$ cat src/rtl/instr_fetch_stage.sv
// Instruction fetch stage: PC sequencing, redirect selection, ROM addressing,
// IF/ID pipeline register and a sticky fetch-fault FSM.
module instr_fetch_stage #(
  parameter int unsigned DATA_WIDTH = 32,
  parameter int unsigned ADDR_WIDTH = 8,
  parameter logic [31:0] RESET_PC   = 32'h0040_0000
) (
  input  logic                  clk,
  input  logic                  reset,
  input  logic                  stall,
  input  logic                  flush,
  input  logic                  branch_en,
  input  logic [31:0]           branch_target,
  input  logic                  jump_en,
  input  logic [25:0]           jump_addr,
  input  logic                  jr_en,
  input  logic [31:0]           jr_target,
  input  logic [DATA_WIDTH-1:0] rom_q,
  output logic [ADDR_WIDTH-1:0] rom_addr,
  output logic [31:0]           pc,
  output logic [DATA_WIDTH-1:0] if_id_instr,
  output logic [31:0]           if_id_pc_plus4,
  output logic                  if_id_valid,
  output logic                  fetch_fault
);

  // Byte size of the ROM window; 33 bits so large ADDR_WIDTH cannot overflow.
  localparam logic [32:0] ROM_BYTES = 33'(1) << (ADDR_WIDTH + 2);

  typedef enum logic {
    ST_RUN   = 1'b0,
    ST_FAULT = 1'b1
  } state_t;

  state_t                  r_state;
  state_t                  w_state_nxt;
  logic [31:0]             r_pc;
  logic [31:0]             w_pc_nxt;
  logic [DATA_WIDTH-1:0]   r_if_instr;
  logic [DATA_WIDTH-1:0]   w_if_instr_nxt;
  logic [31:0]             r_if_pc_plus4;
  logic [31:0]             w_if_pc_plus4_nxt;
  logic                    r_if_valid;
  logic                    w_if_valid_nxt;
  logic                    r_fault;
  logic                    w_fault_nxt;

  logic [31:0]             w_offset;
  logic [31:0]             w_pc_plus4;
  logic [31:0]             w_jump_target;
  logic [31:0]             w_redirect_target;
  logic                    w_redirect;
  logic                    w_out_of_range;

  // Address decode and redirect target selection (jr > jump > branch).
  assign w_offset          = r_pc - RESET_PC;
  assign w_pc_plus4        = r_pc + 32'd4;
  assign w_jump_target     = {r_if_pc_plus4[31:28], jump_addr, 2'b00};
  assign w_redirect        = jr_en | jump_en | branch_en;
  assign w_redirect_target = jr_en   ? jr_target :
                             jump_en ? w_jump_target : branch_target;
  assign w_out_of_range    = (r_pc[1:0] != 2'b00) || ({1'b0, w_offset} >= ROM_BYTES);
  assign rom_addr          = w_offset[ADDR_WIDTH+1:2];

  // Next-state, next-PC and next IF/ID contents.
  always_comb begin
    w_state_nxt       = r_state;
    w_pc_nxt          = r_pc;
    w_if_instr_nxt    = r_if_instr;
    w_if_pc_plus4_nxt = r_if_pc_plus4;
    w_if_valid_nxt    = r_if_valid;
    w_fault_nxt       = r_fault;
    case (r_state)
      ST_RUN: begin
        if (w_redirect) begin
          w_pc_nxt = w_redirect_target;
        end else if (!w_out_of_range && !stall) begin
          w_pc_nxt = w_pc_plus4;
        end
        // An out-of-range fetch never enters IF/ID, even when rescued by a redirect.
        if (w_out_of_range || flush) begin
          w_if_instr_nxt    = '0;
          w_if_pc_plus4_nxt = '0;
          w_if_valid_nxt    = 1'b0;
        end else if (!stall) begin
          w_if_instr_nxt    = rom_q;
          w_if_pc_plus4_nxt = w_pc_plus4;
          w_if_valid_nxt    = 1'b1;
        end
        if (w_out_of_range && !w_redirect) begin
          w_state_nxt = ST_FAULT;
          w_fault_nxt = 1'b1;
        end
      end
      ST_FAULT: begin
        w_if_instr_nxt    = '0;
        w_if_pc_plus4_nxt = '0;
        w_if_valid_nxt    = 1'b0;
        w_fault_nxt       = 1'b1;
      end
      default: begin
        w_state_nxt = ST_RUN;
      end
    endcase
  end

  // State and pipeline registers with synchronous reset.
  always_ff @(posedge clk) begin
    if (reset) begin
      r_state       <= ST_RUN;
      r_pc          <= RESET_PC;
      r_if_instr    <= '0;
      r_if_pc_plus4 <= '0;
      r_if_valid    <= 1'b0;
      r_fault       <= 1'b0;
    end else begin
      r_state       <= w_state_nxt;
      r_pc          <= w_pc_nxt;
      r_if_instr    <= w_if_instr_nxt;
      r_if_pc_plus4 <= w_if_pc_plus4_nxt;
      r_if_valid    <= w_if_valid_nxt;
      r_fault       <= w_fault_nxt;
    end
  end

  assign pc             = r_pc;
  assign if_id_instr    = r_if_instr;
  assign if_id_pc_plus4 = r_if_pc_plus4;
  assign if_id_valid    = r_if_valid;
  assign fetch_fault    = r_fault;

endmodule
$ cat config.mk
export PLATFORM = asap7
export DESIGN_NAME = instr_fetch_stage
export DESIGN_NICKNAME = d
export VERILOG_FILES = /design/src/rtl/instr_fetch_stage.sv
export SDC_FILE = /design/constraint.sdc
export NUM_CORES = 1
export LEC_CHECK = 0
export BUFFER_PORTS_ARGS = -buffer_cell BUFx2_ASAP7_75t_R
export CAP_MARGIN = 20
export CORE_MARGIN = 1.2
export CORE_UTILIZATION = 49
export CORNER = WC
export CTS_CLUSTER_DIAMETER = 8
export CTS_CLUSTER_SIZE = 14
export DETAILED_ROUTE_END_ITERATION = 6
export PLACE_DENSITY = 0.82
export SLEW_MARGIN = 5
export SYNTH_ARGS = -nofsm -noshare
export SYNTH_HDL_FRONTEND = slang
export SYNTH_SLANG_ARGS = --single-unit
$ cat constraint.sdc
# times in ps, capacitances in fF
create_clock -name clk -period 510 [get_ports clk]
set_input_delay 51 -clock clk [delete_from_list [all_inputs] [get_ports clk]]
set_output_delay 51 -clock clk [all_outputs]
set_load 1 [all_outputs]
==> results of run 1 <==
[path summary, 6_finish.rpt]
path	endpoint
max	if_id_pc_plus4[3]
min reg2reg	fetch_fault
max reg2reg	if_id_pc_plus4[3]
min	if_id_instr[26]
[power by group through the flow]
stage	logic, W	registers (W)	clock network (W)
after global routing	0.0000842	0.000153	0.0000974
after global placement	0.0000788	0.000158	0
after CTS	0.0000800	0.000152	0.0000931
after floorplan	0.0000597	0.000157	0
final	0.0000800	0.000153	0.0000921
after detailed placement	0.0000797	0.000158	0
[logic make-up (layout without fill, tap and decap cells)]
kind of cell,count (synthesis),in the layout,share of synthesized area (%)
xor gates and xnor gates,6,6,1.45
other,1,22,0.0640
and+or+nand+nor,208,208,27.2
AOI/OAI and AO/OA,149,149,23.9
DFF,76,76,32.4
buffers and inverters,170,332,14.9
[area by class of cell]
type | count | area [sq um] | share of cell area [%]
clock buffer | 14 | 1.72 | 2.05
inverter | 93 | 4.08 | 4.86
multi-input combinational | 363 | 36.0 | 42.8
sequential | 76 | 22.2 | 26.4
tap | 86 | 2.51 | 2.99
tie | 22 | 0.962 | 1.15
timing repair buffer | 225 | 16.5 | 19.7
[stage by stage]
stage               utilization, %  hold slack, ps  instances  setup WS (ps)
finish                        61.7            15.6        879           57.8
global route                  61.7            7.58        879           41.4
CTS                           61.7            12.1        879           59.1
detailed placement            60.4            79.1        865           49.8
global placement              60.4            76.6        865           54.7
floorplan                        -            74.4        631           92.1
[placed cells by master (no fill, tap or decap), types with 3 or more instances in the layout]
cell,netlist,routed
BUFx2_ASAP7_75t_R,69,223
AND2x2_ASAP7_75t_R,105,105
INVx1_ASAP7_75t_R,93,92
DFFHQNx1_ASAP7_75t_R,76,76
AO21x1_ASAP7_75t_R,63,63
NAND2x1_ASAP7_75t_R,35,35
OA211x2_ASAP7_75t_R,23,23
TIELOx1_ASAP7_75t_R,1,22
AND3x1_ASAP7_75t_R,17,17
OR3x1_ASAP7_75t_R,15,15
OAI21x1_ASAP7_75t_R,13,13
OA21x2_ASAP7_75t_R,12,12
AOI21x1_ASAP7_75t_R,12,12
NOR2x1_ASAP7_75t_R,11,11
AND4x1_ASAP7_75t_R,10,10
AO221x1_ASAP7_75t_R,10,10
BUFx4_ASAP7_75t_R,0,9
OR4x1_ASAP7_75t_R,5,5
AOI221x1_ASAP7_75t_R,5,5
OR2x2_ASAP7_75t_R,5,5
XNOR2x2_ASAP7_75t_R,4,4
AOI211x1_ASAP7_75t_R,4,4
AO32x1_ASAP7_75t_R,3,3
BUFx10_ASAP7_75t_R,0,3
[layer usage]
metal	share of wire (%)	global-route usage, %
M2	35	21.8
M3	43	18.4
M4	16	5.49
M5	6.0	3.99
M6	0	0
M7	0	0
[registers in the layout (all words and copies together) (netlist names)]
name,flops
if_id_instr,32
pc,32
if_id_pc_plus4,10
fetch_fault,1
r_state,1
[critical path, cell delays in order, from the launching register on]
cell,delay (ps)
DFFHQNx1_ASAP7_75t_R,105
AND4x1_ASAP7_75t_R,54
AND5x1_ASAP7_75t_R,64
AND4x1_ASAP7_75t_R,52
AND3x1_ASAP7_75t_R,45
BUFx2_ASAP7_75t_R,59
OA211x2_ASAP7_75t_R,52
==> flow_summary.json, run 1 <==
{
  "run_status": "finished clean",
  "syn2layout_area_growth_pct": 22.8,
  "drv_cap": 0,
  "worst-endpoint-required_ps": 580,
  "setup_repair_after_global_routing_missed_its_margin": "no",
  "cp.arrival_ps": 522,
  "cts-root-to-sink-buffers": 2,
  "vdd_drop_max_v": 0.00157,
  "post_cts_hold_buffer_count": 0,
  "initialDrtViolationCount": 133,
  "setup_tns_ps": 0,
  "wl_per_cell_microns": 1.91,
  "finalWorstPathRequiredPeriod_ps": 452,
  "synth_top_cell_area_share_pct": 32.4,
  "min_from": "rom_q[26]",
  "grt_max_degree": 44,
  "cts_root_buf": "BUFx4_ASAP7_75t_R",
  "power.share.sequential_pct": 47.0,
  "yosysTopAreaCell": "DFFHQNx1_ASAP7_75t_R",
  "detailroute.via_count": 5731,
  "worst_r2r_startpoint": "pc[14]",
  "skew_ps": 6.74,
  "timing.fmax_mhz": 2210,
  "final_area_sq_um": 83.9,
  "m4_wirelength_microns": 268,
  "clock_sink_count": 76,
  "clkLatencyLatePin_ps": 91,
  "horizontal_die_dimension_microns": 14.2,
  "min_period_over_period_pct": 88.7,
  "slew_headroom_pct": 29.9,
  "m3_length_microns": 722,
  "hpwlAfterDp_mm": 1.37,
  "final_weighted_congestion_in_routability_driven_placement": 0.576,
  "cts_tree": "built",
  "setup_viol": 0,
  "detailedRoute.firstPassIterationCount": 4,
  "remaining_drc_errors": 0,
  "postCtsSetupBuffers": 0,
  "dominantRegCellSynth": "DFFHQNx1_ASAP7_75t_R",
  "synth.distinct_cells": 32,
  "ys_top_cells_by_area": "DFFHQNx1_ASAP7_75t_R 32%, AND2x2_ASAP7_75t_R 13%, AO21x1_ASAP7_75t_R 8.1%",
  "worstSetupEndpointType": "register",
  "power.combinational.fraction_pct": 24.6,
  "wl_mm": 1.68,
  "switching_share_pct": 26.7,
  "crit_fanout": 15,
  "drt-vias-per-instance": 6.52,
  "total_switching_power_w": 0.0000867,
  "holdPathStages": 3,
  "slew_viol_final": 0,
  "synth.most_common_cell": "AND2x2_ASAP7_75t_R",
  "post_cts_resized": 0,
  "synth-seq-cells": 76,
  "synth-async-reset-ratio_pct": 0,
  "boundaryPins": 235,
  "die_height_microns": 14.2,
  "fraction_of_power_consumed_by_the_clock_network_pct": 28.4,
  "worst_setup_hold_path_clk_slew_ps": 36,
  "synth_cells": 610,
  "antenna_cells": 0,
  "grt_first_pass_wirelength_mm": 2.63,
  "total_leakage_power_nw": 1090,
  "report.final.hold_viol_count": 0,
  "timing.reg2reg.worst_path_depth": 6,
  "max_slew.worst_pin.slew_ps": 224,
  "placementRows": 43,
  "worstSetupPathType": "reg2reg",
  "tritoncts.num_buffers": 9,
  "dieArea_sq_um": 202,
  "power_w": 0.000325,
  "finish.net_count": 919,
  "power_per_cell_area_nw_per_um2": 3870,
  "route.layer.m2.wl_microns": 588,
  "post_synth_most_frequent_cells": "105 x AND2x2_ASAP7_75t_R, 93 x INVx1_ASAP7_75t_R, 76 x DFFHQNx1_ASAP7_75t_R",
  "track_usage_pct": 10.1,
  "worstHoldPathType": "in2reg",
  "postRouteAntennaNets": 0,
  "detailed_place.area_sq_um": 82.2,
  "initial_utilization_pct": 50.3,
  "internal_power_w": 0.000237,
  "layout-drive-gt1-share_pct": 49.3,
  "netlist_area_sq_um": 68.4,
  "ys.warnings.count": 1,
  "grt_pass1_vias": 5577,
  "setup.worst_path.start_class": "register",
  "floorplan.core_area_sq_um": 136,
  "grt_remaining_overflow": 0,
  "io_buffers": 212,
  "filler_cell_count": 711,
  "ctsHtreeMaxLevel": 3,
  "rrSetupSlack_ps": 58,
  "seq_area_frac_synth_pct": 32.4,
  "syn-mean-instance-area_sq_um": 0.112,
  "critPathLaunch": "pc[14]"
}
Power figures use the tool's default switching activity.
==> inputs of run 2 (changes only) <==
MAX_ROUTING_LAYER = M5   (was default)
TNS_END_PERCENT = 20   (was default)
clock period = 520 ps   (was 510 ps; I/O delays follow)
==> run 2 against run 1 <==
  * Utilization about the same
  * Highest routed layer unchanged
  * Flip-flop and latch count unchanged
  * Count of clock-buffer cells in the layout increased by 2
  * Hold slack got worse by 0.43 ps
  * Setup slack improved by 2.3 ps
==> flow_summary.json, run 2 (synthesis results as in run 1) <==
{
  "cp.arrival_ps": 531,
  "layout-drive-gt1-share_pct": 49.5,
  "critPathLaunch": "r_state",
  "postRouteAntennaNets": 0,
  "total_leakage_power_nw": 1080,
  "dieArea_sq_um": 202,
  "drt-vias-per-instance": 6.43,
  "power_per_cell_area_nw_per_um2": 3750,
  "min_period_over_period_pct": 88.4,
  "drv_cap": 0,
  "leading_cell_type_in_the_layout_fill_and_taps_excluded": "BUFx2_ASAP7_75t_R",
  "report.final.hold_viol_count": 0,
  "antenna_cells": 0,
  "grt_pass1_vias": 5560,
  "cts-root-to-sink-buffers": 2,
  "worstSetupEndpointType": "register",
  "io_buffers": 212,
  "floorplan.core_area_sq_um": 136,
  "cpMaxStageDelayCell": "DFFHQNx1_ASAP7_75t_R",
  "finalWorstPathRequiredPeriod_ps": 460,
  "worstSetupPathType": "reg2reg",
  "die_height_microns": 14.2,
  "worst_setup_hold_path_clk_slew_ps": 35,
  "critical-path-top-delay-family": "simple AND/OR/NAND/NOR gates",
  "fin_hold_ws_ps": 15.2,
  "ctsHtreeMaxLevel": 3,
  "tritoncts.num_buffers": 9,
  "boundaryPins": 235,
  "remaining_drc_errors": 0,
  "detailedRoute.firstPassIterationCount": 4,
  "slew_viol_final": 0,
  "worstReg2RegEnd": "if_id_instr[6]",
  "detailroute.via_count": 5673,
  "crit_buf_inv": 1,
  "initialDrtViolationCount": 178,
  "cp_slowest_stage_delay_ps": 106,
  "slew_headroom_pct": 28.6,
  "filler_cell_count": 733,
  "hpwlAfterDp_mm": 1.38,
  "horizontal_die_dimension_microns": 14.2,
  "worstHoldPathType": "in2reg",
  "grt_first_pass_wirelength_mm": 2.59,
  "cts_root_buf": "BUFx4_ASAP7_75t_R",
  "worst_r2r_startpoint": "r_state",
  "finish.net_count": 920,
  "timing.fmax_mhz": 2170,
  "setup_tns_ps": 0,
  "timing.reg2reg.worst_path_depth": 6,
  "post_cts_resized": 0,
  "cts_tree": "built",
  "grt_max_degree": 44,
  "initial_utilization_pct": 50.3,
  "syn2layout_area_growth_pct": 22.7,
  "worst-endpoint-required_ps": 591,
  "postCtsSetupBuffers": 0,
  "critical-path-top-cell-by-count": "AND4x1_ASAP7_75t_R",
  "timing_endpoint_of_the_critical_path": "if_id_instr[6]",
  "wl_mm": 1.69,
  "rrSetupSlack_ps": 60,
  "placementRows": 43,
  "grt_remaining_overflow": 0,
  "setup.worst_path.start_class": "register",
  "skew_ps": 5.73,
  "track_usage_pct": 13.1,
  "setup_viol": 0,
  "timing.critical_path.cells": "AND4x1 > AND5x1 > AND4x1 > AND3x1 > BUFx2 > AND2x2",
  "post_cts_hold_buffer_count": 0,
  "clock_sink_count": 76,
  "vdd_drop_max_v": 0.00158,
  "final_weighted_congestion_in_routability_driven_placement": 0.617,
  "mostFrequentLayoutCells": "227 x BUFx2_ASAP7_75t_R, 105 x AND2x2_ASAP7_75t_R, 92 x INVx1_ASAP7_75t_R",
  "critical_path_cell_count": 6,
  "setup_repair_after_global_routing_missed_its_margin": "no",
  "wl_per_cell_microns": 1.91,
  "max_slew.worst_pin.slew_ps": 228,
  "clkLatencyLatePin_ps": 91,
  "crit_fanout": 27,
  "run_status": "finished clean"
}
==> run 2: cell count changes in the layout (fill, tap and decap cells not counted) <==
| cell | previous run | this run |
|---|---|---|
| BUFx10_ASAP7_75t_R | 3 | 1 |
| BUFx2_ASAP7_75t_R | 223 | 227 |
| BUFx4f_ASAP7_75t_R | 1 | 3 |
| BUFx6f_ASAP7_75t_R | 1 | 0 |
==> run 2: how the worst min path moves through the flow <==
stage | from | to | depth (start not counted)
after floorplan | fetch_fault | fetch_fault | 1
after global placement | fetch_fault | fetch_fault | 1
after detailed placement | fetch_fault | fetch_fault | 1
after CTS | rom_q[20] | if_id_instr[20] | 3
after global routing | rom_q[20] | if_id_instr[20] | 3
final | jr_target[16] | pc[16] | 4
==> run 2: area by class of cell <==
type | count | area [sq um] | area share, %
Tie cell | 22 | 0.962 | 1.15
Tap cell | 86 | 2.51 | 2.99
Timing Repair Buffer | 226 | 16.5 | 19.7
Inverter | 93 | 4.08 | 4.87
Multi-Input combinational cell | 363 | 36.0 | 42.9
Sequential cell | 76 | 22.2 | 26.4
Clock buffer | 16 | 1.69 | 2.02
==> run 2: layer usage <==
metal / global-route usage, % / wire [microns] / vias up
M2: 22.5 / 641 / 2813
M6: - / 0 / 0
M1: - / - / 2288
M3: 17.9 / 704 / 459
M7: - / 0 / -
M5: 4.84 / 122 / 0
M4: 4.37 / 221 / 113
==> run 2: worst min-delay path, delay by kind of cell <==
family	cells	cell delay (ps)
AOI/OAI and AO/OA	2	42
buffers and inverters	1	23
and+or+nand+nor	1	13
==> run 2: where the power goes <==
group / internal, W / switching, W / total [W]
logic: 0.0000417 / 0.0000354 / 0.0000779
registers: 0.000143 / 0.00000649 / 0.000150
clock network: 0.0000431 / 0.0000437 / 0.0000868
==> run 2: through the flow <==
step                      cells  area [sq um]  utilization [%]  worst slack, ps  power [W]
after floorplan             631          69.3                -              102   0.000212
after global placement      866          82.2             60.4             73.7   0.000232
after detailed placement    866          82.2             60.4             63.0   0.000233
after CTS                   882          83.9             61.7             59.8   0.000315
after global routing        882          83.9             61.7             45.6   0.000324
final                       882          83.9             61.7             60.1   0.000315
==> inputs of run 3 (changes only) <==
PLACE_DENSITY = 0.87   (was 0.82)
==> run 3 against run 2 <==
  * Flip-flop and latch count stayed put
  * Hold slack got worse by 3.4 ps
  * Die area did not move
  * Fmax is 1.6% higher
  * Critical endpoint is now if_id_pc_plus4[3]
==> flow_summary.json, run 3 (synthesis results as in run 1) <==
{
  "total_leakage_power_nw": 1120,
  "timing.fmax_mhz": 2210,
  "post_cts_hold_buffer_count": 0,
  "fin_hold_ws_ps": 11.8,
  "postRouteAntennaNets": 0,
  "initial_utilization_pct": 50.3,
  "worst-endpoint-required_ps": 593,
  "io_buffers": 212,
  "boundaryPins": 235,
  "cp.arrival_ps": 526,
  "grt_pass1_vias": 5402,
  "drt-vias-per-instance": 6.41,
  "detailed_place.area_sq_um": 82.1,
  "report.final.hold_viol_count": 0,
  "clock_sink_count": 76,
  "grt_first_pass_wirelength_mm": 2.54,
  "vdd_drop_max_v": 0.00211,
  "worstSetupEndpointType": "register",
  "skew_ps": 7.67,
  "worstHoldPathType": "in2reg",
  "max_slew.worst_pin.slew_ps": 222,
  "postCtsSetupBuffers": 0,
  "crit_fanout": 42,
  "cts-root-to-sink-buffers": 2,
  "layout-drive-gt1-share_pct": 49.4,
  "leading_cell_type_in_the_layout_fill_and_taps_excluded": "BUFx2_ASAP7_75t_R",
  "grt_max_degree": 44,
  "final_area_sq_um": 85.2,
  "die_height_microns": 14.2,
  "filler_cell_count": 741,
  "antenna_cells": 0,
  "worstSetupPathType": "reg2reg",
  "hpwlAfterDp_mm": 1.32,
  "wl_per_cell_microns": 1.89,
  "post_cts_resized": 0,
  "setup_tns_ps": 0,
  "wl_mm": 1.66,
  "slew_headroom_pct": 30.5,
  "worst_setup_hold_path_clk_slew_ps": 38,
  "setup_repair_after_global_routing_missed_its_margin": "no",
  "setup.worst_path.start_class": "register",
  "cts_tree": "built",
  "remaining_drc_errors": 0,
  "dieArea_sq_um": 202,
  "initialDrtViolationCount": 125,
  "drv_cap": 0,
  "power_per_cell_area_nw_per_um2": 4340,
  "run_status": "finished clean",
  "horizontal_die_dimension_microns": 14.2,
  "detailroute.via_count": 5637,
  "tritoncts.num_buffers": 9,
  "placementRows": 43,
  "floorplan.core_area_sq_um": 136,
  "clkLatencyLatePin_ps": 94,
  "finish.net_count": 918,
  "track_usage_pct": 12.9,
  "syn2layout_area_growth_pct": 24.6,
  "final_weighted_congestion_in_routability_driven_placement": 0.682,
  "setup_viol": 0,
  "min_period_over_period_pct": 87.1,
  "mostFrequentLayoutCells": "221 x BUFx2_ASAP7_75t_R, 105 x AND2x2_ASAP7_75t_R, 92 x INVx1_ASAP7_75t_R",
  "grt_remaining_overflow": 0,
  "detailedRoute.firstPassIterationCount": 4,
  "slew_viol_final": 0,
  "finalWorstPathRequiredPeriod_ps": 453,
  "sequential_cell_area_sq_um": 22.2,
  "multi_input_comb_area_sq_um": 36.0,
  "ctsHtreeMaxLevel": 3,
  "cts_root_buf": "BUFx4_ASAP7_75t_R"
}
## run 3: area by class of cell
| cell class | instances | share of cell area [%] |
|---|---|---|
| clock inverters | 1 | 0.0856 |
| clock buffers | 15 | 3.46 |
| well taps | 86 | 2.94 |
| inverters | 93 | 4.79 |
| repair buffers | 224 | 19.3 |
| tie cells | 22 | 1.13 |
| multi-input cells | 363 | 42.2 |
| flip-flops and latches | 76 | 26.0 |
## run 3: metrics by stage
step	total power (W)	util (%)	std cells	worst slack, ps
6_report	0.000370	62.6	880	67.3
5_1_grt	0.000379	62.6	880	53.7
4_1_cts	0.000370	62.6	880	70.2
3_5_place_dp	0.000232	60.4	864	72.9
3_3_place_gp	0.000232	60.4	864	77.3
2_1_floorplan	0.000212	-	631	102
## run 3: final timing paths
kind,endpoint,depth (start not counted),start,slack (ps)
setup reg to reg,if_id_pc_plus4[3],6,r_state,67
hold reg to reg,fetch_fault,1,fetch_fault,77
hold / removal,pc[17],4,jr_target[17],12
setup / recovery,if_id_pc_plus4[3],6,r_state,67
## run 3: metal layers
| metal | GRT usage [%] | routed length (microns) | vias up |
|---|---|---|---|
| M7 | - | 0 | - |
| M6 | - | 0 | 0 |
| M5 | 5.37 | 137 | 0 |
| M4 | 4.85 | 224 | 133 |
| M3 | 17.4 | 673 | 454 |
| M2 | 21.4 | 623 | 2765 |
| M1 | - | - | 2285 |
## run 3: report_power, final
part           switching [W]  internal, W  total (W)
Clock              0.0000492    0.0000930   0.000142
Sequential        0.00000692     0.000143   0.000150
Combinational      0.0000349    0.0000416  0.0000774
Total              0.0000910     0.000277   0.000370
## run 3: worst max-delay path, stage by stage (launching register included)
cell and delay (ps):
DFFHQNx1_ASAP7_75t_R 105, AND4x1_ASAP7_75t_R 54, AND5x1_ASAP7_75t_R 62, AND4x1_ASAP7_75t_R 50
AND3x1_ASAP7_75t_R 38, BUFx5_ASAP7_75t_R 62, OA211x2_ASAP7_75t_R 55
